`config.mk`:
```
export PLATFORM = ihp-sg13g2
export DESIGN_NAME = eth_tx_pad
export DESIGN_NICKNAME = d
export VERILOG_FILES = /design/src/rtl/eth_pkg.sv /design/src/rtl/eth_tx_pad.sv
export SDC_FILE = /design/constraint.sdc
export NUM_CORES = 1
export LEC_CHECK = 0
export BUFFER_PORTS_ARGS = -buffer_cell sg13g2_buf_4
export CORE_MARGIN = 22
export CORE_UTILIZATION = 50
export CTS_CLUSTER_DIAMETER = 80
export CTS_CLUSTER_SIZE = 4
export DETAILED_ROUTE_END_ITERATION = 6
export GPL_TIMING_DRIVEN = 0
export PLACE_DENSITY = 0.81
export SKIP_LAST_GASP = 1
export SLEW_MARGIN = 20
export SYNTH_ARGS = -nofsm -noshare
export SYNTH_HDL_FRONTEND = slang
export SYNTH_SLANG_ARGS = --single-unit
export TNS_END_PERCENT = 5
```
`constraint.sdc`:
```
create_clock -name clk -period 1.23 [get_ports clk]
set_input_delay 0.1845 -clock clk [delete_from_list [all_inputs] [get_ports clk]]
set_output_delay 0.1845 -clock clk [all_outputs]
set_load 0.01 [all_outputs]
```
`src/rtl/eth_pkg.sv`:
```
// Shared types and constants for the Ethernet transmit path.
package eth_pkg;

    localparam int ETH_MIN_FRAME_BYTES = 60;
    localparam int ETH_WORD_BYTES      = 4;

    typedef struct packed {
        logic [31:0] data;
        logic        sop;
        logic        eop;
        logic [1:0]  empty;
    } avst_word_t;

    typedef enum logic [1:0] {
        IDLE = 2'd0,
        PASS = 2'd1,
        PAD  = 2'd2
    } pad_state_t;

    // Keep mask for an eop word; empty bytes sit at the low end of the word.
    function automatic logic [31:0] byte_mask(input logic [1:0] empty);
        logic [31:0] mask;
        case (empty)
            2'd0:    mask = 32'hFFFF_FFFF;
            2'd1:    mask = 32'hFFFF_FF00;
            2'd2:    mask = 32'hFFFF_0000;
            2'd3:    mask = 32'hFF00_0000;
            default: mask = 32'hFFFF_FFFF;
        endcase
        return mask;
    endfunction

endpackage

```
`src/rtl/eth_tx_pad.sv`:
```
// Pads short Ethernet frames with zero bytes up to the minimum length, one registered stage.
// Optional frame/pad statistics counters are built when TX_PAD_STATS_EN is defined.
module eth_tx_pad
    import eth_pkg::*;
#(
    parameter int MIN_FRAME_BYTES = ETH_MIN_FRAME_BYTES,
    parameter int DATA_WIDTH      = 32
) (
    input  logic                  clk,
    input  logic                  reset_n,
    input  logic [DATA_WIDTH-1:0] avsi_data,
    input  logic                  avsi_valid,
    output logic                  avsi_ready,
    input  logic                  avsi_sop,
    input  logic                  avsi_eop,
    input  logic [1:0]            avsi_empty,
    output logic [DATA_WIDTH-1:0] avso_tse_data,
    output logic                  avso_tse_valid,
    input  logic                  avso_tse_ready,
    output logic                  avso_tse_sop,
    output logic                  avso_tse_eop,
    output logic [1:0]            avso_tse_empty
`ifdef TX_PAD_STATS_EN
    ,
    output logic [31:0]           stat_frames,
    output logic [31:0]           stat_padded
`endif
);

    localparam int MIN_WORDS = MIN_FRAME_BYTES / ETH_WORD_BYTES;
    localparam int CNT_W     = $clog2(MIN_WORDS + 1) + 1;
    localparam logic [CNT_W-1:0] MIN_WORDS_C = CNT_W'(MIN_WORDS);
    localparam logic [CNT_W-1:0] ONE_C       = CNT_W'(1);

    pad_state_t       state_q, state_d;
    logic [CNT_W-1:0] cnt_q, cnt_d;
    avst_word_t       out_q, out_d;
    logic             valid_q, valid_d;
    logic             run_q;

    logic             load_en_s;
    logic             in_ready_s;
    logic             enter_pad_s;
    logic             pad_last_s;
    logic [CNT_W-1:0] cnt_inc_s;
    logic [CNT_W-1:0] n_s;

    // Holds the input closed until the first clock after reset release.
    always_ff @(posedge clk or negedge reset_n) begin
        if (!reset_n) begin
            run_q <= 1'b0;
        end else begin
            run_q <= 1'b1;
        end
    end

    // State, word counter and output register.
    always_ff @(posedge clk or negedge reset_n) begin
        if (!reset_n) begin
            state_q <= IDLE;
            cnt_q   <= '0;
            out_q   <= '0;
            valid_q <= 1'b0;
        end else begin
            state_q <= state_d;
            cnt_q   <= cnt_d;
            out_q   <= out_d;
            valid_q <= valid_d;
        end
    end

    // Next-state logic: forward, mask the short eop word, then emit zero fill.
    always_comb begin
        state_d     = state_q;
        cnt_d       = cnt_q;
        out_d       = out_q;
        valid_d     = valid_q;
        in_ready_s  = 1'b0;
        enter_pad_s = 1'b0;
        load_en_s   = !valid_q || avso_tse_ready;
        pad_last_s  = (cnt_q + ONE_C) == MIN_WORDS_C;

        if (cnt_q >= MIN_WORDS_C) begin
            cnt_inc_s = MIN_WORDS_C;
        end else begin
            cnt_inc_s = cnt_q + ONE_C;
        end

        // A sop always restarts the count, even mid-frame.
        if ((state_q == PASS) && !avsi_sop) begin
            n_s = cnt_inc_s;
        end else begin
            n_s = ONE_C;
        end

        case (state_q)
            IDLE, PASS: begin
                in_ready_s = load_en_s && run_q;
                if (load_en_s) begin
                    valid_d = 1'b0;
                end else begin
                    valid_d = valid_q;
                end
                if (avsi_valid && in_ready_s && (avsi_sop || (state_q == PASS))) begin
                    valid_d     = 1'b1;
                    cnt_d       = n_s;
                    out_d.data  = avsi_data;
                    out_d.sop   = avsi_sop;
                    out_d.eop   = avsi_eop;
                    out_d.empty = avsi_empty;
                    if (!avsi_eop) begin
                        state_d = PASS;
                    end else if (n_s >= MIN_WORDS_C) begin
                        state_d = IDLE;
                    end else begin
                        out_d.data  = avsi_data & byte_mask(avsi_empty);
                        out_d.eop   = 1'b0;
                        out_d.empty = 2'd0;
                        state_d     = PAD;
                        enter_pad_s = 1'b1;
                    end
                end else begin
                    state_d = state_q;
                end
            end
            PAD: begin
                if (load_en_s) begin
                    valid_d     = 1'b1;
                    cnt_d       = cnt_q + ONE_C;
                    out_d.data  = 32'h0000_0000;
                    out_d.sop   = 1'b0;
                    out_d.eop   = pad_last_s;
                    out_d.empty = 2'd0;
                    if (pad_last_s) begin
                        state_d = IDLE;
                    end else begin
                        state_d = PAD;
                    end
                end else begin
                    state_d = PAD;
                end
            end
            default: begin
                state_d = IDLE;
                cnt_d   = '0;
                valid_d = 1'b0;
            end
        endcase
    end

    assign avsi_ready     = in_ready_s;
    assign avso_tse_data  = out_q.data;
    assign avso_tse_valid = valid_q;
    assign avso_tse_sop   = out_q.sop;
    assign avso_tse_eop   = out_q.eop;
    assign avso_tse_empty = out_q.empty;

`ifdef TX_PAD_STATS_EN
    logic [31:0] stat_frames_q;
    logic [31:0] stat_padded_q;

    // Wrapping counters of forwarded and padded frames.
    always_ff @(posedge clk or negedge reset_n) begin
        if (!reset_n) begin
            stat_frames_q <= 32'd0;
            stat_padded_q <= 32'd0;
        end else begin
            if (valid_q && avso_tse_ready && out_q.eop) begin
                stat_frames_q <= stat_frames_q + 32'd1;
            end else begin
                stat_frames_q <= stat_frames_q;
            end
            if (enter_pad_s) begin
                stat_padded_q <= stat_padded_q + 32'd1;
            end else begin
                stat_padded_q <= stat_padded_q;
            end
        end
    end

    assign stat_frames = stat_frames_q;
    assign stat_padded = stat_padded_q;
`else
    logic stats_unused_s;
    assign stats_unused_s = enter_pad_s;
`endif

endmodule
```
`ihp-sg13g2_excerpts/config.mk`:
```
# From ihp-sg13g2/config.mk (excerpt)
# A value set with ?= is a default, which the design's own settings replace.
export DONT_USE_CELLS += \
sg13g2_lgcp_1 \
sg13g2_sighold \
sg13g2_slgcp_1 \
sg13g2_dfrbp_2
export IO_PLACER_V ?= Metal2
export IO_PLACER_H ?= Metal3
export MIN_ROUTING_LAYER    ?= Metal2
export MAX_ROUTING_LAYER    ?= Metal5
```
`ihp-sg13g2_excerpts/tech.lef`:
```
# From ihp-sg13g2/lef/sg13g2_tech.lef (excerpt)
LAYER Metal2
  TYPE ROUTING ;
  DIRECTION VERTICAL ;
  PITCH 0.48 ;
  WIDTH 0.20 ;
END Metal2
LAYER Metal3
  TYPE ROUTING ;
  DIRECTION HORIZONTAL ;
  PITCH 0.42 ;
  WIDTH 0.20 ;
END Metal3
LAYER Metal4
  TYPE ROUTING ;
  DIRECTION VERTICAL ;
  PITCH 0.48 ;
  WIDTH 0.20 ;
END Metal4
LAYER Metal5
  TYPE ROUTING ;
  DIRECTION HORIZONTAL ;
  PITCH 0.42 ;
  WIDTH 0.20 ;
END Metal5
# From ihp-sg13g2/lef/sg13g2_stdcell.lef (excerpt)
SITE CoreSite
  CLASS CORE ;
  SIZE 0.48 BY 3.78 ;
END CoreSite
```
`ihp-sg13g2_excerpts/setRC.tcl`:
```
# From ihp-sg13g2/setRC.tcl (excerpt)
# Resistance in kohm and capacitance in pF, per um of wire. Final timing uses extracted values instead.
set_layer_rc -layer Metal2 -resistance 2.53519E-03 -capacitance 1.69121E-04
set_layer_rc -layer Metal3 -resistance 1.54329E-03 -capacitance 1.82832E-04
set_layer_rc -layer Metal4 -resistance 6.31424E-04 -capacitance 1.66454E-04
set_layer_rc -layer Metal5 -resistance 6.84051E-04 -capacitance 8.57431E-05
set_wire_rc -signal -resistance 2.07259E-03 -capacitance 1.73072E-04
set_wire_rc -clock -resistance 2.48603E-03 -capacitance 1.44812E-04
```
`ihp-sg13g2_excerpts/cells.lib`:
```
/* Parts of the Liberty data used for synthesis and timing (excerpt, values as in the source).
   Cells: for some kinds of gate, the type with the most instances after synthesis (run 1). It also
   covers part of the worst setup path after layout (run 1). Some of that path's arcs have their
   delay table, in full. Of an arc's conditions, only those that set its delay on the path are kept.
   Other cells, attributes and tables are omitted. */
/* ihp-sg13g2/lib/sg13g2_stdcell_typ_1p20V_25C.lib */
library (sg13g2_stdcell_typ_1p20V_25C) {
  delay_model : table_lookup;
  capacitive_load_unit (1,pf);
  leakage_power_unit : "1pW";
  time_unit : "1ns";
  voltage_unit : "1V";
  nom_temperature : 25;
  nom_voltage : 1.2;
  operating_conditions (sg13g2_stdcell_typ_1p20V_25C) {
    process : 1;
    temperature : 25;
    voltage : 1.2;
  }
  lu_table_template (TIMING_DELAY_7x7ds1) {
    variable_1 : input_net_transition;
    variable_2 : total_output_net_capacitance;
  }
  cell (sg13g2_a22oi_1) {
    area : 10.8486;
    pin (Y) {
      direction : "output";
      function : "!((A1*A2)+(B1*B2))";
      timing () {
        related_pin : "B1";
        timing_sense : negative_unate;
        timing_type : combinational;
        when : "(A1 * !A2)";
        cell_rise (TIMING_DELAY_7x7ds1) {
          index_1 ("0.0186, 0.0966, 0.174, 0.3294, 0.6408, 1.263, 2.5074");
          index_2 ("0.001, 0.0234, 0.039, 0.0648, 0.108, 0.18, 0.3");
          values ( \
            "0.0570122, 0.189285, 0.279486, 0.428416, 0.677611, 1.09264, 1.78424", \
            "0.0875936, 0.225227, 0.315707, 0.46484, 0.714441, 1.12967, 1.82213", \
            "0.108453, 0.259634, 0.350844, 0.499918, 0.749359, 1.16515, 1.85599", \
            "0.1374, 0.321113, 0.41991, 0.572738, 0.822456, 1.23777, 1.92887", \
            "0.176961, 0.416226, 0.535882, 0.70812, 0.969771, 1.38781, 2.07851", \
            "0.227735, 0.547114, 0.701041, 0.916426, 1.22169, 1.67299, 2.37297", \
            "0.292571, 0.718108, 0.926576, 1.20906, 1.60081, 2.14383, 2.92616" \
          );
        }
      }
    }
    pin (A1) {
      direction : "input";
      capacitance : 0.00310361;
      rise_capacitance : 0.00308057;
      fall_capacitance : 0.00312665;
    }
    pin (A2) {
      direction : "input";
      capacitance : 0.00309569;
      rise_capacitance : 0.00314706;
      fall_capacitance : 0.00304433;
    }
    pin (B1) {
      direction : "input";
      capacitance : 0.00303787;
      rise_capacitance : 0.00317505;
      fall_capacitance : 0.0029007;
    }
    pin (B2) {
      direction : "input";
      capacitance : 0.00301539;
      rise_capacitance : 0.00307879;
      fall_capacitance : 0.002952;
    }
  }
  cell (sg13g2_dfrbpq_1) {
    area : 48.9888;
    cell_leakage_power : 510.516;
    pin (Q) {
      direction : "output";
      function : "IQ";
    }
    pin (CLK) {
      direction : "input";
      capacitance : 0.00276968;
      rise_capacitance : 0.00296935;
      fall_capacitance : 0.00253673;
    }
    pin (D) {
      direction : "input";
      capacitance : 0.00141962;
      rise_capacitance : 0.00140953;
      fall_capacitance : 0.00142972;
    }
    pin (RESET_B) {
      direction : "input";
      capacitance : 0.00508666;
      rise_capacitance : 0.00509659;
      fall_capacitance : 0.00507838;
    }
    ff (IQ,IQN) {
      clear : "RESET_B'";
      clocked_on : "CLK";
      next_state : "D";
    }
  }
  cell (sg13g2_inv_1) {
    area : 5.4432;
    cell_leakage_power : 63.0032;
    pin (Y) {
      direction : "output";
      function : "!(A)";
    }
    pin (A) {
      direction : "input";
      capacitance : 0.00286745;
      rise_capacitance : 0.0029192;
      fall_capacitance : 0.00281571;
    }
  }
  cell (sg13g2_nand2_1) {
    area : 7.2576;
    cell_leakage_power : 81.2456;
    pin (Y) {
      direction : "output";
      function : "!(A*B)";
    }
    pin (A) {
      direction : "input";
      capacitance : 0.00288593;
      rise_capacitance : 0.00292764;
      fall_capacitance : 0.00284422;
    }
    pin (B) {
      direction : "input";
      capacitance : 0.00297812;
      rise_capacitance : 0.00309603;
      fall_capacitance : 0.0028602;
    }
  }
  cell (sg13g2_nor2_1) {
    area : 7.2576;
    pin (Y) {
      direction : "output";
      function : "!(A+B)";
      timing () {
        related_pin : "A";
        timing_sense : negative_unate;
        timing_type : combinational;
        cell_fall (TIMING_DELAY_7x7ds1) {
          index_1 ("0.0186, 0.0966, 0.174, 0.3294, 0.6408, 1.263, 2.5074");
          index_2 ("0.001, 0.0234, 0.039, 0.0648, 0.108, 0.18, 0.3");
          values ( \
            "0.025147, 0.0766595, 0.111257, 0.168277, 0.263659, 0.422567, 0.687349", \
            "0.0514367, 0.123247, 0.160424, 0.218452, 0.313842, 0.472716, 0.7375", \
            "0.0665129, 0.158645, 0.202051, 0.265063, 0.362905, 0.521918, 0.786488", \
            "0.0866908, 0.21205, 0.267323, 0.343777, 0.45335, 0.618683, 0.883989", \
            "0.113926, 0.290583, 0.365769, 0.466, 0.602317, 0.793894, 1.07699", \
            "0.148626, 0.400171, 0.507214, 0.64446, 0.829718, 1.07396, 1.41199", \
            "0.191444, 0.541828, 0.697173, 0.897456, 1.15292, 1.49153, 1.93182" \
          );
        }
      }
    }
    pin (A) {
      direction : "input";
      capacitance : 0.00304068;
      rise_capacitance : 0.00301218;
      fall_capacitance : 0.00306918;
    }
    pin (B) {
      direction : "input";
      capacitance : 0.00291906;
      rise_capacitance : 0.00299277;
      fall_capacitance : 0.00284534;
    }
  }
  cell (sg13g2_o21ai_1) {
    area : 9.072;
    cell_leakage_power : 126.64;
    pin (Y) {
      direction : "output";
      function : "!((A1+A2)*B1)";
    }
    pin (A1) {
      direction : "input";
      capacitance : 0.00337155;
      rise_capacitance : 0.00346418;
      fall_capacitance : 0.00327892;
    }
    pin (A2) {
      direction : "input";
      capacitance : 0.0033406;
      rise_capacitance : 0.00352754;
      fall_capacitance : 0.00315366;
    }
    pin (B1) {
      direction : "input";
      capacitance : 0.00320963;
      rise_capacitance : 0.00329962;
      fall_capacitance : 0.00311964;
    }
  }
}
```
# Use of the excerpt's cells after synthesis (run 1)
# cell_type n area_um2
set synth_cell_usage {}
lappend synth_cell_usage {dfrbpq_1 45 2204.5}
lappend synth_cell_usage {inv_1 40 217.7}
lappend synth_cell_usage {o21ai_1 39 353.8}
lappend synth_cell_usage {nand2_1 35 254.0}
lappend synth_cell_usage {a22oi_1 12 130.2}
lappend synth_cell_usage {nor2_1 5 36.3}
lappend synth_cell_usage {{other types (19)} 43 482.6}
lappend synth_cell_usage {total 219 3679.1}

# Slew, load and delay along the final worst setup path (run 1)
# Loads are pin plus wire capacitance. Wire resistance can move a delay away from a plain table lookup.
dict set report layout_path_start {
  kind {register to register}
  launch_clk_at_ns 0.2288
}
# cell_type arc edges input_wire_delay_ns in_slew_ns load_cap_pF arc_delay_ns
set layout_path_arcs {}
lappend layout_path_arcs {dfrbpq_1 {CLK to Q} {rise to rise} 0.0000 0.0473 0.0317 0.2584}
lappend layout_path_arcs {nor2_1 {A to Y} {rise to fall} 0.0004 0.1340 0.0061 0.0772}
lappend layout_path_arcs {nor3_1 {C to Y} {fall to rise} 0.0000 0.0495 0.0090 0.1371}
lappend layout_path_arcs {o21ai_1 {A2 to Y} {rise to fall} 0.0001 0.1486 0.0075 0.1050}
lappend layout_path_arcs {buf_1 {A to X} {fall to fall} 0.0001 0.0768 0.0192 0.1227}
lappend layout_path_arcs {buf_1 {A to X} {fall to fall} 0.0001 0.0682 0.0394 0.1648}
lappend layout_path_arcs {a22oi_1 {B1 to Y} {fall to rise} 0.0011 0.1270 0.0108 0.1585}
lappend layout_path_arcs {inv_1 {A to Y} {rise to fall} 0.0002 0.1360 0.0063 0.0664}
dict set report layout_capture {
  arrival_time_ns 1.3211
  required_time_ns 1.3395
  path_slack_ns 0.0184
}

==> results by group, run 1 <==
Run status
  – Status: complete, no violations

Timing
  – Final Cycle Share: 0.985
  – Final setup fails: 0
  – Max-fanout violation count: 0
  – Max Fclk: 825 MHz
  – Final Hold Vio Count: 0
  – Fin crit period: 1210 ps
  – Layout Skew: 5.99 ps
  – TNS Setup: 0 ps
  – RSZ-0062 raised after global routing: yes
  – Fin Hold WS: 118 ps
  – Slew Viols, Final: 0
  – Relative slew margins: 0.907
  – Worst slew pin tran: 234 ps

Synthesis
  – Synthesized cell area: 3680 um2
  – Post-synth top area share: 0.599
  – Syn Nets: 259
  – Yosys cell types: 25
  – Synth area leaders: dfrbpq_1, o21ai_1, nand2_1
  – Primary FF master, synth: dfrbpq_1
  – Yosys top cell by area: dfrbpq_1
  – Synth warn: 1
  – Syn Inst Count: 219
  – Mean Syn Cell Area: 16.8 um2
  – Sequential area share after synthesis: 0.599
  – Seq cells post-synth: 45
  – Count leader, synth: dfrbpq_1
  – Synth cell count leaders: dfrbpq_1, inv_1, o21ai_1

Placed design
  – Placed cell count: 311
  – Routability Congestion: 0.553
  – Input/output buffers: 77
  – Post-DP HPWL: 6.65 mm

Route
  – Metal2 WL: 4.63 mm
  – Initial DRC Count: 109
  – Detailed Route WL: 8.37 mm
  – DRC Markers: 0
  – Routed WL per cell: 25.4 um
  – ANT nets after route: 0
  – Total vias in the final route: 1853
  – DR vias/cell: 5.62
  – TritonRoute pass-1 iters: 4
  – WL Metal4: 246 um
  – Metal3 routed WL: 3.50 mm

Floorplan
  – Starting Density: 0.518
  – Tap Count: 0
  – Die width: 130 um
  – Top-level I/O count: 78
  – Core area: 7110 um2
  – Row count: 22
  – DIE AREA: 16800 um2
  – DIE HEIGHT: 130 um

Global routing
  – Initial antenna violation count: 0
  – Pin count of the biggest net entering global routing: 9
  – Global-route usage over all layers: 0.0680
  – Number of global-route vias before repair: 1816
  – Grt ovf: 0
  – First-pass GRT wire length: 12.6 mm

Pwr
  – Sw Pwr: 1.26 mW
  – Leakage dissipation: 165 nW
  – Internal power: 3.85 mW
  – Pwr Density: 1000 nW/um2
  – Clock share of power: 0.118
  – Net Sw Frac: 0.247
  – Flop pwr share: 0.578
  – Comb pwr share: 0.305
  – Worst IR drop on VDD: 6210 uV

Clock network
  – Clk pin slew, worst setup/hold paths: 50 ps
  – CTS max path bufs: 2
  – Hold buffer count at CTS: 0
  – # H-tree levels: 3
  – Number of CTS-inserted buffers: 9
  – CTS tree: built
  – Clk root buf: buf_4
  – Clk sink count: 45
  – Clock latency on the worst-skew pair: 230 ps

Layout
  – Layout Cells excl Fill: 330
  – Fin nets: 369
  – Fraction of layout cells with a size suffix above 1: 0.315
  – Number of inserted diodes: 0
  – Area grow syn2layout: 39.2%

Critical path
  – Critical Path Start Type: flop
  – FF-to-FF setup slack: 20 ps
  – WP data arrival: 1320 ps
  – Data required time at the worst endpoint: 1340 ps
  – Crit path capture type: flop
  – CP Max Fanout: 8
  – Critical Setup Path Class: reg2reg

Hold path
  – HP Class: in2reg

Run
  – Max_cap viols: 0
==> sequential cells by signal, indices dropped and copies added, names as in the netlist <==
signal / count
avso_tse_data: 32
state_q: 2
cnt_q: 5
avso_tse_valid: 1
avso_tse_eop: 1
run_q: 1
avso_tse_sop: 1
avso_tse_empty: 2
==> what timing repair did <==
item,CTS,global route
setup endpoints to repair,41,36
resized for setup,9,5
pin swaps,1,5
setup buffers,4,4
==> logic make-up (layout without fill, tap and decap cells) <==
kind of cell,Yosys count,in the layout,share of synthesized area
flops,45,45,0.599
other cells,1,1,0.00197
compound gates,60,60,0.162
buf+inv,50,161,0.0962
simple gates,63,63,0.141
==> layer usage <==
layer	part of all wire	up-vias	track usage
Metal1	-	969	-
Metal2	0.55	840	0.181
Metal3	0.42	44	0.101
Metal4	0.029	0	0
Metal5	0	-	0
==> per-stage QoR <==
stage	util	setup slack [ps]	cell area [um2]	power (mW)
after CTS	0.720	-41.1	5120	5.17
after global routing	0.721	-85.3	5120	5.37
after floorplan	-	189	3680	3.59
after detailed placement	0.691	-325	4910	4.51
after global placement	0.675	40.0	4800	4.42
final	0.721	18.4	5120	5.12
==> critical path: stages, from the launching register on <==
cell	delay, ps
dfrbpq_1	260
nor2_1	80
nor3_1	140
o21ai_1	110
buf_1	120
buf_1	160
a22oi_1	160
inv_1	70
==> worst paths after layout <==
| kind | startpoint | endpoint | cells past startpoint |
|---|---|---|---|
| min reg2reg | avso_tse_data[8] | avso_tse_data[8] | 2 |
| max | state_q[0] | avso_tse_data[30] | 7 |
| min | avsi_eop | state_q[0] | 2 |
| max reg2reg | state_q[0] | avso_tse_data[30] | 7 |
| min in group asynchronous | reset_n | avso_tse_eop | 2 |
| max in group asynchronous | reset_n | avso_tse_data[25] | 4 |
==> placed cells by master, fill, tap and decap left out <==
cell / n
nor3_1: 3
a221oi_1: 4
nor3_2: 1
nand3_1: 1
inv_1: 43
or4_1: 1
a22oi_1: 12
buf_8: 2
nor2b_1: 1
nor2_1: 5
nand2_1: 35
o21ai_1: 39
and2_1: 5
tiehi: 1
a21oi_1: 3
dfrbpq_2: 1
nor2b_2: 1
nor2_2: 1
buf_4: 90
a21o_1: 2
buf_2: 7
dfrbpq_1: 44
or2_1: 2
nand4_1: 2
buf_1: 19
nand2_2: 1
nand2b_1: 4
==> layout make-up <==
type                            count  area [um2]
Buffer                              9        92.5
Clock buffer                        9         131
Clock inverter                      3        16.3
Fill cell                         326        1980
Inverter                           40         218
Multi-Input combinational cell    123        1120
Sequential cell                    45        2210
Tie cell                            1        7.26
Timing Repair Buffer              100        1330
==> power by group through the flow <==
| stage | clock [mW] | combinational [mW] | sequential, mW |
|---|---|---|---|
| after global routing | 0.670 | 1.71 | 3.00 |
| after detailed placement | 0 | 1.54 | 2.98 |
| final | 0.602 | 1.56 | 2.96 |
| after global placement | 0 | 1.46 | 2.96 |
| after floorplan | 0 | 0.567 | 3.03 |
| after CTS | 0.614 | 1.60 | 2.96 |
(Power assumes the default switching activity.)
==> run 2: changes to the inputs <==
--- a/config.mk
+++ b/config.mk
@@ -7,14 +7,13 @@
 export LEC_CHECK = 0
 export BUFFER_PORTS_ARGS = -buffer_cell sg13g2_buf_4
 export CORE_MARGIN = 22
-export CORE_UTILIZATION = 50
+export CORE_UTILIZATION = 40
 export CTS_CLUSTER_DIAMETER = 80
 export CTS_CLUSTER_SIZE = 4
 export DETAILED_ROUTE_END_ITERATION = 6
 export GPL_TIMING_DRIVEN = 0
-export PLACE_DENSITY = 0.81
+export PLACE_DENSITY = 0.67
 export SKIP_LAST_GASP = 1
-export SLEW_MARGIN = 20
 export SYNTH_ARGS = -nofsm -noshare
 export SYNTH_HDL_FRONTEND = slang
 export SYNTH_SLANG_ARGS = --single-unit
==> run 2 against run 1 <==
Compared with the run above:
- critical path depth grew 3
- cell area grew 1.6%
- first-iteration DRC count shrank 45%
- total power grew 1.6%
- critical path type unchanged
- largest power group unchanged
==> results by group, run 2 (synthesis results as in run 1) <==
Run status
  – Status: complete, no violations

Critical path
  – Critical Setup Path Class: reg2reg
  – Data required time at the worst endpoint: 1340 ps
  – Cell repeated most along the worst path: buf_8
  – Critical path's top delay family: buffers and inverters
  – Max incr delay on CP: 200 ps
  – CP Max Fanout: 8
  – Crit-path slowest cell: dfrbpq_2
  – Cells along the critical path: buf_16, buf_4, nor2b_2, o21ai_1, buf_2, buf_8, buf_8, buf_8, nand2_1, o21ai_1
  – Crit path capture type: flop
  – Worst path buffer plus inverter count: 6
  – WP data arrival: 1280 ps
  – Critical Path Start Type: flop

Timing
  – Max Fclk: 852 MHz
  – Max-fanout violation count: 0
  – Relative slew margins: 0.906
  – Layout Skew: 2.78 ps
  – Worst slew pin tran: 236 ps
  – RSZ-0062 raised after global routing: yes
  – Final Cycle Share: 0.954
  – Slew Viols, Final: 0
  – Fin crit period: 1170 ps
  – Final Hold Vio Count: 0
  – TNS Setup: 0 ps
  – Final setup fails: 0
  – Setup WS post-layout: 56.4 ps

Layout
  – Final design utilization: 0.576
  – Most common cell after layout, fill and taps aside: buf_4
  – Number of inserted diodes: 0
  – Register Area: 2210 um2
  – Multi-input logic area: 1120 um2
  – Most frequent cells in the layout: buf_4, inv_1, dfrbpq_1, o21ai_1, nand2_1
  – Area grow syn2layout: 41.4%
  – Fraction of layout cells with a size suffix above 1: 0.332
  – FILL cells: 496
  – Max reg flops: 32
  – Fin nets: 370
  – Fin area: 5200 um2

Placed design
  – Routability Congestion: 0.553
  – Placement Cell Area: 4910 um2
  – Input/output buffers: 77
  – Pre-CTS setup slack: -367 ps
  – Post-DP HPWL: 6.51 mm

Floorplan
  – Row count: 25
  – Starting Density: 0.408
  – DIE AREA: 19600 um2
  – Top-level I/O count: 78
  – Tap Count: 0
  – Core area: 9030 um2
  – DIE HEIGHT: 140 um
  – Die width: 140 um

Pwr
  – Power Total: 5.20 mW
  – Pwr Density: 999 nW/um2
  – Leakage dissipation: 278 nW
  – Worst IR drop on VDD: 11000 uV

Clock network
  – Clk root buf: buf_4
  – Clock latency on the worst-skew pair: 220 ps
  – # H-tree levels: 3
  – Number of CTS-inserted buffers: 9
  – CTS max path bufs: 2
  – Clk pin slew, worst setup/hold paths: 40 ps
  – Clk sink count: 45
  – CTS tree: built

Route
  – Initial DRC Count: 60
  – Detailed Route WL: 7.99 mm
  – Routed WL per cell: 24.1 um
  – Total vias in the final route: 1766
  – TritonRoute pass-1 iters: 4
  – DRC Markers: 0
  – ANT nets after route: 0
  – DR vias/cell: 5.34

Global routing
  – Grt ovf: 0
  – Metal3 usage: 0.0943
  – Number of global-route vias before repair: 1867
  – Metal4 usage: 0
  – Global Route Metal2 Usage: 0.138
  – Global-route usage over all layers: 0.0569
  – Layer with the highest usage: Metal2
  – Initial antenna violation count: 0
  – First-pass GRT wire length: 12.0 mm
  – Pin count of the biggest net entering global routing: 9

Hold path
  – HP Class: in2reg

Run
  – Max_cap viols: 0
## run 2: changes by cell type in the layout (fill, tap and decap cells not counted)
cell / previous run / this run
buf_1: 19 / 16
buf_16: 0 / 1
buf_4: 90 / 92
buf_8: 2 / 3
dfrbpq_1: 44 / 43
dfrbpq_2: 1 / 2
nor2b_1: 1 / 0
nor2b_2: 1 / 2
## run 2: final cells by class
cell class	count	area share
Clock buffer	9	0.0251
Multi-Input combinational cell	123	0.216
Inverter	40	0.0419
Buffer	10	0.0296
Clock inverter	3	0.00314
Sequential cell	45	0.424
Tie cell	1	0.00140
Timing Repair Buffer	100	0.259
## run 2: repair_timing
action / 4_1_cts / 5_1_grt
setup buffers: 3 / 4
cloned: 0 / 0
gates resized for setup: 13 / 7
setup endpoints to repair: 41 / 39
hold buffers: 0 / 0
pin swaps: 2 / 1
## run 2: per-stage QoR
| step | std cells | hold WS, ps |
|---|---|---|
| after floorplan | 219 | 265 |
| after global placement | 296 | 275 |
| after detailed placement | 312 | 279 |
| after CTS | 327 | 114 |
| after global routing | 331 | 108 |
| final | 331 | 125 |
## run 2: power breakdown
group / internal, mW / total [mW] / switching [mW]
clock: 0.276 / 0.587 / 0.311
combinational: 0.937 / 1.66 / 0.719
sequential: 2.74 / 2.95 / 0.215
## run 2: worst min-delay path, cell delays in order
cell	delay [ps]
buf_4	60
inv_1	30
o21ai_1	50
## run 2: routing by layer
layer	routed length (um)	share of wire
Metal2	4240	0.53
Metal3	3670	0.46
Metal4	87	0.011
Metal5	0	0
## run 2: final timing paths
| kind | start | slack, ps | cells after the start | endpoint |
|---|---|---|---|---|
| max in group asynchronous | reset_n | 360 | 4 | state_q[0] |
| min in group asynchronous | reset_n | 290 | 2 | state_q[1] |
| min | avsi_data[0] | 120 | 3 | avso_tse_data[0] |
| max reg2reg | state_q[1] | 60 | 10 | avso_tse_empty[0] |
| max | state_q[1] | 60 | 10 | avso_tse_empty[0] |
| min reg2reg | avso_tse_data[12] | 290 | 2 | avso_tse_data[12] |
==> run 3: changes to the inputs <==
--- a/config.mk
+++ b/config.mk
@@ -11,7 +11,7 @@
 export CTS_CLUSTER_DIAMETER = 80
 export CTS_CLUSTER_SIZE = 4
 export DETAILED_ROUTE_END_ITERATION = 6
-export GPL_TIMING_DRIVEN = 0
+export GPL_TIMING_DRIVEN = 1
 export PLACE_DENSITY = 0.67
 export SKIP_LAST_GASP = 1
 export SYNTH_ARGS = -nofsm -noshare
==> constraint.sdc (replaced) <==
create_clock -name clk -period 1.23 [get_ports clk]
set_input_delay 0.246 -clock clk [delete_from_list [all_inputs] [get_ports clk]]
set_output_delay 0.246 -clock clk [all_outputs]
set_load 0.01 [all_outputs]
==> run 3 against run 2 <==
Compared with the run above:
- global-route usage down 0.18 points
- critical path depth down 6
- clock skew up 1.5 ps
- non-clock buffer count down 7
- fmax up 3.1%
- sequential power about the same
- combinational power down 13%
- flip-flop and latch count unchanged
- die area unchanged
==> results by group, run 3 (synthesis results as in run 1) <==
Placed design
  – Input/output buffers: 77
  – Post-DP HPWL: 6.24 mm
  – Routability Congestion: 0.550
  – Pre-CTS setup slack: 34.8 ps
  – Placement Cell Area: 4880 um2

Clock network
  – Resize count post-CTS: 0
  – Clk sink count: 45
  – Hold buffer count at CTS: 0
  – # H-tree levels: 3
  – Clk root buf: buf_4
  – Clock latency on the worst-skew pair: 230 ps
  – Clk pin slew, worst setup/hold paths: 40 ps
  – CTS max path bufs: 2
  – CTS tree: built
  – Number of CTS-inserted buffers: 9
  – Setup Fix Bufs, Post-CTS: 0

Timing
  – Fin crit period: 1140 ps
  – Worst slew pin tran: 245 ps
  – Final Hold Vio Count: 0
  – Final Cycle Share: 0.925
  – RSZ-0062 raised after global routing: yes
  – Slew Viols, Final: 0
  – Max Fclk: 879 MHz
  – Relative slew margins: 0.902
  – Layout Skew: 4.32 ps
  – Final setup fails: 0
  – Setup WS post-layout: 91.8 ps
  – Max-fanout violation count: 0

Layout
  – Fin nets: 363
  – FILL cells: 507
  – Area grow syn2layout: 37.2%
  – Most frequent cells in the layout: buf_4, dfrbpq_1, inv_1, o21ai_1, nand2_1
  – Most common cell after layout, fill and taps aside: buf_4
  – Number of inserted diodes: 0
  – Fraction of layout cells with a size suffix above 1: 0.318
  – Register Area: 2200 um2
  – Max reg flops: 32
  – Fin area: 5050 um2
  – Multi-input logic area: 1110 um2

Critical path
  – CP startpoint: avso_tse_valid
  – Critical Setup Path Class: reg2out
  – R2R Path Start: state_q[0]
  – FF-to-FF setup slack: 100 ps
  – Data required time at the worst endpoint: 980 ps
  – CP Max Fanout: 4
  – Critical Path Start Type: flop
  – Crit path capture type: primary output
  – Crit path to: avsi_ready
  – R2r worst-path depth: 7
  – RR Endpoint: avso_tse_data[31]
  – WP data arrival: 890 ps

Route
  – Routed WL per cell: 23.6 um
  – DR vias/cell: 5.39
  – TritonRoute pass-1 iters: 4
  – ANT nets after route: 0
  – Metal2 WL: 4.07 mm
  – Metal3 routed WL: 3.49 mm
  – Detailed Route WL: 7.64 mm
  – Initial DRC Count: 50
  – Total vias in the final route: 1747
  – WL Metal4: 78 um
  – DRC Markers: 0

Run
  – Max_cap viols: 0

Run status
  – Status: complete, no violations

Global routing
  – Initial antenna violation count: 0
  – Grt ovf: 0
  – Pin count of the biggest net entering global routing: 9
  – Number of global-route vias before repair: 1794
  – Global-route usage over all layers: 0.0551
  – First-pass GRT wire length: 11.6 mm

Pwr
  – Leakage dissipation: 284 nW
  – Worst IR drop on VDD: 11000 uV
  – Pwr Density: 992 nW/um2

Floorplan
  – Tap Count: 0
  – DIE AREA: 19600 um2
  – Row count: 25
  – Starting Density: 0.408
  – Top-level I/O count: 78
  – Die width: 140 um
  – Core area: 9030 um2
  – DIE HEIGHT: 140 um

Hold path
  – HP Class: in2reg
  – HP Start: avsi_data[18]
## run 3: cell count changes in the layout (fill, tap and decap cells not counted), sizes merged
cell | before | now
buf | 119 | 112
## run 3: report_power, final
part	switching (mW)	internal (mW)
Sequential	0.235	2.74
Combinational	0.653	0.791
Clock	0.319	0.276
## run 3: final cells by class
cell class	instances	area share
sequential	45	0.437
tie	1	0.00144
inverter	40	0.0431
timing repair buffer	103	0.269
clock inverter	3	0.00324
clock buffer	9	0.0259
multi-input combinational	123	0.221
## run 3: critical path, stage by stage (launching register included)
cell,delay [ps]
dfrbpq_1,210
nor2b_1,210
nor2_1,80
and2_1,90
buf_4,70
## run 3: metal layers
layer / track usage / vias to the layer above / share of wire
Metal4: 0 / 0 / 0.010
Metal5: 0 / - / 0
Metal2: 0.133 / 767 / 0.53
Metal3: 0.0916 / 25 / 0.46
Metal1: - / 955 / -
## run 3: per-stage QoR
step / utilization / power, mW / hold slack (ps) / std cells / setup TNS, ps
floorplan: - / 3.59 / 288 / 219 / 0
global placement: 0.541 / 4.45 / 274 / 310 / 0
detailed placement: 0.541 / 4.47 / 278 / 310 / 0
CTS: 0.557 / 5.07 / 168 / 322 / 0
global route: 0.559 / 5.27 / 156 / 324 / -33.9
finish: 0.559 / 5.01 / 179 / 324 / 0
## run 3: how the worst min path moves through the flow
stage,end,slack (ps),cells past startpoint
2_1_floorplan,avso_tse_data[0],290,2
3_3_place_gp,avso_tse_eop,270,2
3_5_place_dp,avso_tse_eop,280,2
4_1_cts,avso_tse_data[18],170,3
5_1_grt,avso_tse_data[1],160,3
6_report,avso_tse_data[18],180,3
